### src/rtl/mem_port_arbiter.sv
`timescale 1ns/1ps
`default_nettype none
// ============================================================================
// Module      : mem_port_arbiter
// Description : Arbitrates N requesters onto the single memory handshake
//               (enable/rw/address/mfc). It owns the port for a whole
//               transaction, waits for mfc (or times out) and returns read
//               data with a done/err pulse to the winner.
// Revision    : 1.0 - initial release
// ============================================================================
module mem_port_arbiter #(
    parameter int N       = 3,
    parameter int DW      = 16,
    parameter int AW      = 16,
    parameter int RR      = 0,
    parameter int TIMEOUT = 255,
    parameter int CW      = 8
) (
    input  logic            clk,
    input  logic            rst,
    input  logic [N-1:0]    req,
    input  logic [N-1:0]    req_rw,
    input  logic [N*AW-1:0] req_addr,
    input  logic [N*DW-1:0] req_wdata,
    output logic [N-1:0]    gnt,
    output logic [N-1:0]    done,
    output logic [N-1:0]    err,
    output logic [DW-1:0]   rdata,
    output logic            enable,
    output logic            rw,
    output logic [AW-1:0]   address,
    output logic [DW-1:0]   memoryOut,
    input  logic [DW-1:0]   memoryIn,
    input  logic            mfc
);

    localparam int IW = (N > 1) ? $clog2(N) : 1;

    // Counter value on which the last permitted BUSY cycle ends; only used
    // when a timeout is configured.
    localparam logic [CW-1:0] c_last_cnt = CW'(TIMEOUT - 1);

    typedef enum logic [1:0] {
        S_IDLE = 2'd0,
        S_BUSY = 2'd1,
        S_DONE = 2'd2
    } state_t;

    state_t          state_q,   state_d;
    logic [N-1:0]    gnt_q,     gnt_d;
    logic [N-1:0]    done_q,    done_d;
    logic [N-1:0]    err_q,     err_d;
    logic            enable_q,  enable_d;
    logic            rw_q,      rw_d;
    logic [AW-1:0]   address_q, address_d;
    logic [DW-1:0]   wdata_q,   wdata_d;
    logic [DW-1:0]   rdata_q,   rdata_d;
    logic [IW-1:0]   ptr_q,     ptr_d;
    logic [IW-1:0]   win_q,     win_d;
    logic [CW-1:0]   cnt_q,     cnt_d;

    logic            any_req;
    logic [IW-1:0]   pick;
    logic [IW-1:0]   ptr_next;
    int              idx;

    // Select the winner: lowest set index, or first set index at/after the
    // round-robin pointer (wrapping) when RR mode is enabled.
    always_comb begin
        any_req = 1'b0;
        pick    = '0;
        idx     = 0;
        for (int k = 0; k < N; k++) begin
            idx = (RR != 0) ? int'(ptr_q) + k : k;
            if (idx >= N) begin
                idx = idx - N;
            end
            if (!any_req && req[idx]) begin
                any_req = 1'b1;
                pick    = IW'(idx);
            end
        end
    end

    // Pointer moves to the slot just after the winner, modulo N.
    always_comb begin
        ptr_next = (pick == IW'(N - 1)) ? '0 : pick + 1'b1;
    end

    // Next-state and output logic for the IDLE/BUSY/DONE sequencer.
    always_comb begin
        state_d   = state_q;
        gnt_d     = gnt_q;
        done_d    = done_q;
        err_d     = err_q;
        enable_d  = enable_q;
        rw_d      = rw_q;
        address_d = address_q;
        wdata_d   = wdata_q;
        rdata_d   = rdata_q;
        ptr_d     = ptr_q;
        win_d     = win_q;
        cnt_d     = cnt_q;
        case (state_q)
            S_IDLE: begin
                enable_d = 1'b0;
                if (any_req) begin
                    win_d        = pick;
                    gnt_d        = '0;
                    gnt_d[pick]  = 1'b1;
                    enable_d     = 1'b1;
                    rw_d         = req_rw[pick];
                    address_d    = req_addr[pick*AW +: AW];
                    wdata_d      = req_wdata[pick*DW +: DW];
                    cnt_d        = '0;
                    if (RR != 0) begin
                        ptr_d = ptr_next;
                    end
                    state_d = S_BUSY;
                end
            end
            S_BUSY: begin
                cnt_d = cnt_q + 1'b1;
                if (mfc) begin
                    if (!rw_q) begin
                        rdata_d = memoryIn;
                    end
                    enable_d      = 1'b0;
                    done_d        = '0;
                    done_d[win_q] = 1'b1;
                    state_d       = S_DONE;
                end else if ((TIMEOUT != 0) && (cnt_q == c_last_cnt)) begin
                    // Abort: rdata deliberately left untouched.
                    enable_d      = 1'b0;
                    done_d        = '0;
                    done_d[win_q] = 1'b1;
                    err_d         = '0;
                    err_d[win_q]  = 1'b1;
                    state_d       = S_DONE;
                end
            end
            S_DONE: begin
                // Single pulse cycle; no grant here guarantees an idle gap.
                gnt_d   = '0;
                done_d  = '0;
                err_d   = '0;
                cnt_d   = '0;
                state_d = S_IDLE;
            end
            default: begin
                state_d = S_IDLE;
            end
        endcase
    end

    // State register; asynchronous reset drops any in-flight transaction.
    always_ff @(posedge clk or negedge rst) begin
        if (!rst) begin
            state_q   <= S_IDLE;
            gnt_q     <= '0;
            done_q    <= '0;
            err_q     <= '0;
            enable_q  <= 1'b0;
            rw_q      <= 1'b0;
            address_q <= '0;
            wdata_q   <= '0;
            rdata_q   <= '0;
            ptr_q     <= '0;
            win_q     <= '0;
            cnt_q     <= '0;
        end else begin
            state_q   <= state_d;
            gnt_q     <= gnt_d;
            done_q    <= done_d;
            err_q     <= err_d;
            enable_q  <= enable_d;
            rw_q      <= rw_d;
            address_q <= address_d;
            wdata_q   <= wdata_d;
            rdata_q   <= rdata_d;
            ptr_q     <= ptr_d;
            win_q     <= win_d;
            cnt_q     <= cnt_d;
        end
    end

    assign gnt       = gnt_q;
    assign done      = done_q;
    assign err       = err_q;
    assign enable    = enable_q;
    assign rw        = rw_q;
    assign address   = address_q;
    assign memoryOut = wdata_q;
    assign rdata     = rdata_q;

endmodule
`default_nettype wire

### config.mk
export PLATFORM = ihp-sg13g2
export DESIGN_NAME = mem_port_arbiter
export DESIGN_NICKNAME = d
export VERILOG_FILES = /design/src/rtl/mem_port_arbiter.sv
export SDC_FILE = /design/constraint.sdc
export NUM_CORES = 1
export LEC_CHECK = 0
export BUFFER_PORTS_ARGS = -buffer_cell sg13g2_buf_1
export CAP_MARGIN = 15
export CELL_PAD_IN_SITES_DETAIL_PLACEMENT = 0
export CELL_PAD_IN_SITES_GLOBAL_PLACEMENT = 1
export CORE_MARGIN = 17
export CORE_UTILIZATION = 42
export CTS_BUF_LIST = sg13g2_buf_4
export DETAILED_ROUTE_END_ITERATION = 8
export GPL_ROUTABILITY_DRIVEN = 0
export PLACE_DENSITY = 0.95
export SYNTH_ARGS = -nofsm -noshare
export SYNTH_HDL_FRONTEND = slang
export SYNTH_SLANG_ARGS = --single-unit
### constraint.sdc
create_clock -name clk -period 2.4 [get_ports clk]
set_clock_uncertainty 0.05 [all_clocks]
set_input_delay 0.12 -clock clk [delete_from_list [all_inputs] [get_ports clk]]
set_output_delay 0.12 -clock clk [all_outputs]
set_load 0.02 [all_outputs]
==> results.md, run 1 <==
* Tmin final at 1.39 ns
* Max-fanout violation count at 1
* P_leak at 458 nW
* Library cells used by synthesis at 29
* Vias post-DR at 3690
* Largest net degree at the start of global routing at 17
* Prevailing post-synth register cell: dfrbpq_1
* Slew HR at 0.882
* Area leader, netlist: dfrbpq_1
* Setup tns final at 0 ns
* Starting density of the core at 0.441
* Mean Syn Cell Area at 18.9 um2
* Core area at 15200 um2
* Syn_nets at 476
* Number of global-route vias before repair at 3918
* Seq pwr share at 0.557
* Global-route Metal3 utilization at 0.149
* Mapped Cells at 355
* CP arrival at 1.50 ns
* Final core occ at 0.566
* Post-synthesis sequential area ratio at 0.519
* GRT overflow at 0
* Clock tree buffer depth at 2
* ANT cells at 0
* Commonest non-fill, non-tap cell in the layout: buf_1
* Clock tree sinks at 71
* Input/output buffers at 179
* Routed wire length per instance at 28.2 um
* CTS tree: done
* Clock Power Share at 0.121
* FF-to-FF Start: state_q[0]
* RSZ-0062 raised after global routing: no
* CTS H-tree lvls at 4
* Status: finished, violations left
* R2R Setup Slk at 1.01 ns
* Tapcell Cnt at 0
* Initial drt markers at 171
* Worst Path Required at 2.51 ns
* Endpoint class of the critical path: register
* Die area at 25700 um2
* CTS Buf Count at 17
* Worst vdd ir at 11.1 mV
* Setup CP Type: reg -> reg
* Cell row count at 32
* Final slew viol count at 0
* Ys Warns at 1
* Area Overhead vs Synth at 28.5%
* Clk slew on worst S/H paths at 0.04 ns
* Setup violations, final at 0
* Seq cells post-synth at 71
* Metal4 Use GR at 0
* DPL Wire Length at 13500 um
* Drt first pass iters at 5
* Total Power at 4.48 mW
* Initial antenna violation count at 0
* Worst setup SP type: register
* Reg2reg path depth at 5
* Logic pwr share at 0.322
* CP Launch Point: state_q[0]
* Final worst path period share at 0.580
* Pwr Density at 521 nW/um2
* Max-Cap Viols at 0
* Most frequent cells in the layout: 227 x buf_1, 75 x a22oi_1, 71 x dfrbpq_1
* Antenna Violating Nets Remaining at 0
* CP Capture Point: address[1]
* CTS root buffer: buf_4
* GRT Max-Usage Layer: Metal2
* Cell area after synthesis at 6700 um2
* FMAX at 719 MHz
* Worst Path Max Fanout at 8
* I/O pins at 180
* Psw at 1.26 mW
* Final nets at 708
* Cell internal pwr at 3.22 mW
* Post-CTS Setup Inserts at 0
* DRC viols at 0
* Synth top area cells: dfrbpq_1 52%, mux2_1 14%, a22oi_1 12%, o21ai_1 6.6%, buf_1 2.2%
* Die height at 160 um
* Via density at 6.21
* Layout cell share with drive strength beyond 1 at 0.0354
* Hold WC Path Type: in -> reg
* Worst slew pin tran at 0.296 ns
* First-pass GRT wire length at 25800 um
* Share of the synthesized area in the top cell type at 0.519
* Metal2 GRT Util at 0.207
* Reg2reg end: address[1]
* Switching Fraction at 0.282
* Final Hold Fails at 0
* Total GRT Usage at 0.0873
* Clock latency on the worst-skew pair at 0.28 ns
* Total Wirelength at 16800 um
* Die width at 160 um
* Failing checks: max-fanout violations
layout make-up:
type | count | area (um2)
Sequential cell | 71 | 3480
Fill cell | 843 | 6600
Inverter | 8 | 43.5
Clock inverter | 9 | 49.0
Clock buffer | 17 | 247
Timing Repair Buffer | 244 | 1920
Multi-Input combinational cell | 245 | 2880
sequential cells by signal, indices dropped and copies added (netlist names):
name and flops:
cnt_q 8, rdata 16, win_q 2, state_q 2, address 16, rw 1, gnt 3, err 3
memoryOut 16, enable 1, done 3
Yosys cell counts, types with 2 or more instances:
cell type   n
nor2_1      9
xnor2_1     2
a21oi_1     5
a22oi_1    75
buf_4       3
buf_8       3
and4_1      2
o21ai_1    49
or3_1       2
nand3_1     8
buf_1      20
and2_1      3
or2_1       2
nor3_1      8
a21o_1      4
buf_2       5
nand4_1     5
nor2b_1     8
nand2_1     4
dfrbpq_1   71
nand2b_1    2
mux2_1     51
inv_1       8
power groups by stage:
| stage | logic [mW] | registers (mW) | clock network (mW) |
|---|---|---|---|
| finish | 1.45 | 2.50 | 0.542 |
| global route | 1.56 | 2.55 | 0.609 |
| CTS | 1.45 | 2.50 | 0.553 |
| detailed placement | 1.43 | 2.52 | 0 |
| global placement | 1.41 | 2.51 | 0 |
| floorplan | 0.730 | 2.73 | 0 |
per-layer routing:
layer | wire length, um | share of wire
Metal4 | 387 | 0.023
Metal3 | 8010 | 0.48
Metal5 | 0 | 0
Metal2 | 8380 | 0.50
per-stage QoR:
stage / instance area, um2 / setup slack (ns) / cells / hold WS, ns
after CTS: 8610 / 1.03 / 594 / 0.0250
after floorplan: 6700 / 1.28 / 355 / 0.167
after detailed placement: 8050 / 0.853 / 552 / 0.225
after global routing: 8610 / 0.912 / 594 / 0.0139
final: 8610 / 1.01 / 594 / 0.0399
after global placement: 8050 / 0.950 / 552 / 0.226
worst min path at each step:
stage | from | slack [ns] | end | cells past startpoint
final | req[2] | 0.04 | win_q[1] | 3
after global routing | req[2] | 0.01 | win_q[1] | 3
after CTS | req[2] | 0.03 | win_q[1] | 3
after detailed placement | gnt[2] | 0.23 | gnt[2] | 2
after global placement | gnt[2] | 0.23 | gnt[2] | 2
after floorplan | rst | 0.17 | address[0] | 0
cell families after synthesis:
| group | share of synthesized area |
|---|---|
| muxes | 0.138 |
| AOI/OAI and AO/OA | 0.202 |
| DFF | 0.519 |
| and+or+nand+nor | 0.0842 |
| buffers and inverters | 0.0520 |
| xor gates and xnor gates | 0.00433 |
critical path, cell delays in order, from the launching register on:
cell and delay, ns:
dfrbpq_1 0.20, nor2_2 0.17, nor2b_1 0.20, buf_1 0.19, buf_1 0.25, mux2_1 0.21
timing repair:
item | 4_1_cts | 5_1_grt
hold endpoints to repair | 16 | 0
resized for setup | 0 | 0
hold buffers | 16 | 0
Power figures use the tool's default switching activity.
==> run 2: changes to the inputs <==
- ABC_AREA: not set -> 1
- CORE_UTILIZATION: 42 -> 34
- PLACE_DENSITY: 0.95 -> 0.87
- clock period: 2.4 -> 1.27 ns (I/O delays scaled with it)
==> results.md, run 2 <==
* Largest net degree at the start of global routing at 17
* CTS H-tree lvls at 4
* Setup violations, final at 0
* Hold WC Path Type: in -> reg
* Failing checks: max-fanout violations
* Commonest non-fill, non-tap cell in the layout: buf_1
* Clk slew on worst S/H paths at 0.04 ns
* Library cells used by synthesis at 22
* Clock tree sinks at 71
* Total GRT Usage at 0.0756
* RSZ-0062 raised after global routing: no
* GRT Max-Usage Layer: Metal2
* DRC viols at 0
* Setup WS pre-CTS at 0.0911 ns
* Initial antenna violation count at 0
* Die area at 30600 um2
* Clock tree buffer depth at 2
* Endpoint class of the critical path: register
* Number of fill cells at 1197
* Drt first pass iters at 4
* Share of the synthesized area in the top cell type at 0.515
* Total Power at 8.50 mW
* Seq cells post-synth at 71
* P_leak at 666 nW
* Worst Hold Slack at 0.0162 ns
* Area leader, netlist: dfrbpq_1
* Post-CTS Setup Inserts at 0
* ANT cells at 0
* Max-Cap Viols at 0
* XOR/XNOR Fraction of Synth Area at 0
* Placed cell areas at 8220 um2
* Antenna Violating Nets Remaining at 0
* Area Overhead vs Synth at 33.9%
* FMAX at 859 MHz
* Clock latency on the worst-skew pair at 0.27 ns
* Cell row count at 36
* Final slew viol count at 0
* Worst Path Max Fanout at 7
* CTS Buf Count at 17
* Max-fanout violation count at 1
* Prevailing post-synth register cell: dfrbpq_1
* Final core occ at 0.473
* Post-synthesis compound-gate area fraction at 0.0419
* Vias post-DR at 3749
* Number of non-filler instances in the completed layout at 721
* Setup CP Type: reg -> reg
* Simple-gate area share of the yosys netlist at 0.338
* Via density at 5.20
* Worst setup SP type: register
* Most frequent cells in the layout: 223 x buf_1, 106 x nor2_1, 86 x nand2_1
* Global-route Metal3 utilization at 0.131
* Mean Syn Cell Area at 15.1 um2
* Tmin final at 1.16 ns
* Worst slew pin tran at 0.238 ns
* Initial drt markers at 149
* Commonest cells post-synth: 106 x nor2_1, 87 x nand2_1, 71 x dfrbpq_1
* Ys Warns at 1
* Starting density of the core at 0.353
* Tapcell Cnt at 0
* Final nets at 835
* Routed wire length per instance at 23.6 um
* Input/output buffers at 179
* Metal4 Use GR at 0.000441
* Cell area after synthesis at 6760 um2
* Total Wirelength at 17000 um
* Dpl cells at 663
* Die width at 175 um
* Metal2 GRT Util at 0.176
* Main combinational cell family by area after synthesis: simple AND/OR/NAND/NOR gates
* Post-synthesis mux area share at 0.0430
* Slew HR at 0.905
* Final Hold Fails at 0
* GRT overflow at 0
* Number of global-route vias before repair at 4154
* Setup WS post-layout at 0.106 ns
* Core area at 19100 um2
* Design Area, Final at 9050 um2
* Layout cell share with drive strength beyond 1 at 0.0569
* Worst Path Required at 1.38 ns
* Final worst path period share at 0.916
* Post-synthesis sequential area ratio at 0.515
* Die height at 175 um
* First-pass GRT wire length at 26500 um
* DPL Wire Length at 14300 um
* Pwr Density at 939 nW/um2
* Synth top area cells: dfrbpq_1 51%, nor2_1 11%, nand2_1 9.3%, nor3_1 6.0%, mux2_1 4.3%
* CTS root buffer: buf_4
* Mapped Cells at 449
* CTS tree: done
* Setup tns final at 0 ns
* CP arrival at 1.27 ns
* I/O pins at 180
* Count leader, synth: nor2_1
* Status: finished, violations left
* Syn_nets at 570
* Worst vdd ir at 36.0 mV
[run 2: changes by cell type after synthesis, sizes merged, moves of 13 or more]
cell | before | now
nand3 | 8 | 21
nor2b | 8 | 22
mux2 | 51 | 16
nor2 | 10 | 108
nor3 | 9 | 45
nand2 | 4 | 89
o21ai | 49 | 19
a22oi | 75 | 0
[run 2: layout make-up]
type | count | area [um2] | share of cell area
Clock buffer | 17 | 247 | 0.0273
Timing Repair Buffer | 269 | 2280 | 0.252
Inverter | 20 | 127 | 0.0140
Multi-Input combinational cell | 335 | 2860 | 0.316
Clock inverter | 9 | 49.0 | 0.00542
Sequential cell | 71 | 3480 | 0.384
[run 2: kinds of logic (layout without fill, tap and decap cells)]
family                 after synthesis  after routing
and+or+nand+nor                    289            289
DFF                                 71             71
buffers and inverters               43            315
AOI/OAI and AO/OA                   30             30
muxes                               16             16
[run 2: report_power, final]
part           internal (mW)  switching, mW
logic                   1.07           1.73
registers               4.35          0.315
clock network          0.508          0.523
[run 2: worst paths after layout]
kind | start | endpoint | slack (ns) | cells past startpoint
worst max-delay path | state_q[0] | rdata[7] | 0.11 | 5
worst min register to register | err[1] | err[1] | 0.24 | 2
worst min-delay path | req_addr[24] | address[8] | 0.02 | 5
worst max register to register | state_q[0] | rdata[7] | 0.11 | 5
max in group asynchronous | rst | rdata[9] | 0.70 | 3
min in group asynchronous | rst | address[10] | 0.06 | 1
[run 2: metal layers]
metal | wire [um] | share of wire | up-vias
Metal4 | 172 | 0.010 | 0
Metal2 | 8680 | 0.51 | 1662
Metal3 | 8170 | 0.48 | 45
Metal5 | 0 | 0 | -
Metal1 | - | - | 2042
[run 2: what timing repair did]
action                                  4_1_cts  5_1_grt
gates resized for setup                       0        5
endpoints found under the hold margin        30        2
hold buffers                                 30        2
endpoints found under the setup margin        0        7
[run 2: worst max-delay path, cell delays in order, from the launching register on]
cell	delay, ns
dfrbpq_1	0.21
inv_2	0.05
nor2_2	0.09
nand3b_1	0.24
buf_1	0.22
mux2_1	0.17
==> run 3: changes to the inputs <==
--- a/config.mk
+++ b/config.mk
@@ -8,3 +8,2 @@
 export ABC_AREA = 1
-export BUFFER_PORTS_ARGS = -buffer_cell sg13g2_buf_1
 export CAP_MARGIN = 15
@@ -13,7 +12,8 @@
 export CORE_MARGIN = 17
-export CORE_UTILIZATION = 34
+export CORE_UTILIZATION = 43
 export CTS_BUF_LIST = sg13g2_buf_4
 export DETAILED_ROUTE_END_ITERATION = 8
+export DONT_BUFFER_PORTS = 1
 export GPL_ROUTABILITY_DRIVEN = 0
-export PLACE_DENSITY = 0.87
+export PLACE_DENSITY = 0.86
 export SYNTH_ARGS = -nofsm -noshare
==> constraint.sdc (replaced) <==
create_clock -name clk -period 1.27 [get_ports clk]
set_clock_uncertainty 0.05 [all_clocks]
set_input_delay 0.127 -clock clk [delete_from_list [all_inputs] [get_ports clk]]
set_output_delay 0.127 -clock clk [all_outputs]
set_load 0.02 [all_outputs]
==> results.md, run 3 (synthesis results as in run 2) <==
* DRC viols at 0
* Total GRT Usage at 0.0820
* Logic pwr share at 0.206
* Total Wirelength at 15700 um
* Antenna Violating Nets Remaining at 0
* Hold WC Path Type: in -> reg
* Clock latency on the worst-skew pair at 0.28 ns
* Drt first pass iters at 4
* Cell internal pwr at 5.58 mW
* Initial antenna violation count at 0
* Input/output buffers at 0
* Clock tree buffer depth at 2
* Slew HR at 0.753
* Pwr Density at 1040 nW/um2
* DPL Wire Length at 12100 um
* ANT cells at 0
* CTS tree: done
* Total Power at 8.00 mW
* FMAX at 864 MHz
* Largest net degree at the start of global routing at 72
* Worst vdd ir at 24.2 mV
* Final Hold Fails at 0
* Worst Path Max Fanout at 8
* Core area at 15100 um2
* CTS root buffer: buf_4
* Setup CP Type: reg -> reg
* Switching Fraction at 0.303
* Clock Power Share at 0.132
* Initial drt markers at 158
* Die area at 25400 um2
* Tapcell Cnt at 0
* Setup tns final at 0 ns
* CTS Buf Count at 17
* Status: finished, violations left
* Max-fanout violation count at 3
* Die height at 159 um
* RSZ-0062 raised after global routing: no
* Number of non-filler instances in the completed layout at 527
* P_leak at 507 nW
* Tmin final at 1.16 ns
* Layout cell share with drive strength beyond 1 at 0.0588
* Setup violations, final at 0
* # resized after CTS at 0
* Psw at 2.42 mW
* CP arrival at 1.27 ns
* CTS H-tree lvls at 4
* Final nets at 641
* Failing checks: max-fanout violations
* Worst Path Required at 1.38 ns
* Vias post-DR at 3148
* Via density at 5.97
* Final slew viol count at 0
* Clock tree sinks at 71
* Worst slew pin tran at 0.620 ns
* Max-Cap Viols at 0
* Clk slew on worst S/H paths at 0.05 ns
* Number of global-route vias before repair at 3241
* Seq pwr share at 0.662
* I/O pins at 180
* Dpl cells at 464
* Endpoint class of the critical path: register
* Die width at 159 um
* First-pass GRT wire length at 23200 um
* Worst setup SP type: register
* GRT overflow at 0
* Cell row count at 32
* Area Overhead vs Synth at 13.6%
* Commonest non-fill, non-tap cell in the layout: nor2_1
* Routed wire length per instance at 29.8 um
* Final worst path period share at 0.912
* Most frequent cells in the layout: 106 x nor2_1, 87 x nand2_1, 71 x dfrbpq_1
* Starting density of the core at 0.448
-- run 3: final cells by class --
| type | instances | area (um2) |
|---|---|---|
| clock inverter | 9 | 49.0 |
| sequential | 71 | 3480 |
| multi-input combinational | 335 | 2860 |
| inverter | 20 | 127 |
| clock buffer | 17 | 247 |
| fill | 863 | 7420 |
| timing repair buffer | 75 | 916 |
-- run 3: power by group through the flow --
stage,combinational [mW],sequential [mW],clock (mW)
after detailed placement,1.54,5.36,0
after floorplan,1.31,5.14,0
after global routing,1.86,5.40,1.18
final,1.65,5.30,1.05
after CTS,1.60,5.34,1.09
after global placement,1.48,5.36,0
-- run 3: per-layer routing --
layer,vias to the layer above,share of wire,track usage,wire length [um]
Metal1,1651,-,-,-
Metal2,1448,0.54,0.207,8500
Metal3,49,0.45,0.131,7000
Metal4,0,0.012,0,186
Metal5,-,0,0,0
-- run 3: final timing paths --
path,start,end,slack [ns],cells past startpoint
min,req_addr[26],address[10],0.02,4
max in group asynchronous,rst,rdata[0],0.16,2
min in group asynchronous,rst,address[13],0.84,1
min reg2reg,cnt_q[3],cnt_q[3],0.24,2
max reg2reg,state_q[0],rdata[13],0.11,5
max,state_q[0],rdata[13],0.11,5
-- run 3: what timing repair did --
action                                 4_1_cts  5_1_grt
setup buffers                                0        0
hold buffers                                32        5
endpoints found under the hold margin      104       56
-- run 3: metrics by stage --
stage	instance area, um2	hold WS (ns)	util	worst slack, ns
after CTS	7570	-0.0899	0.501	0.128
after floorplan	6760	0.174	-	0.374
after global placement	6750	0.185	0.447	0.176
after detailed placement	6750	0.189	0.447	0.140
final	7680	0.0172	0.509	0.112
after global routing	7680	0.00277	0.509	0.0293
-- run 3: worst max-delay path, cell delays in order, from the launching register on --
cell and delay [ns]:
dfrbpq_1 0.21, inv_2 0.05, nor2_2 0.12, nand3b_1 0.21
buf_1 0.22, mux2_1 0.18
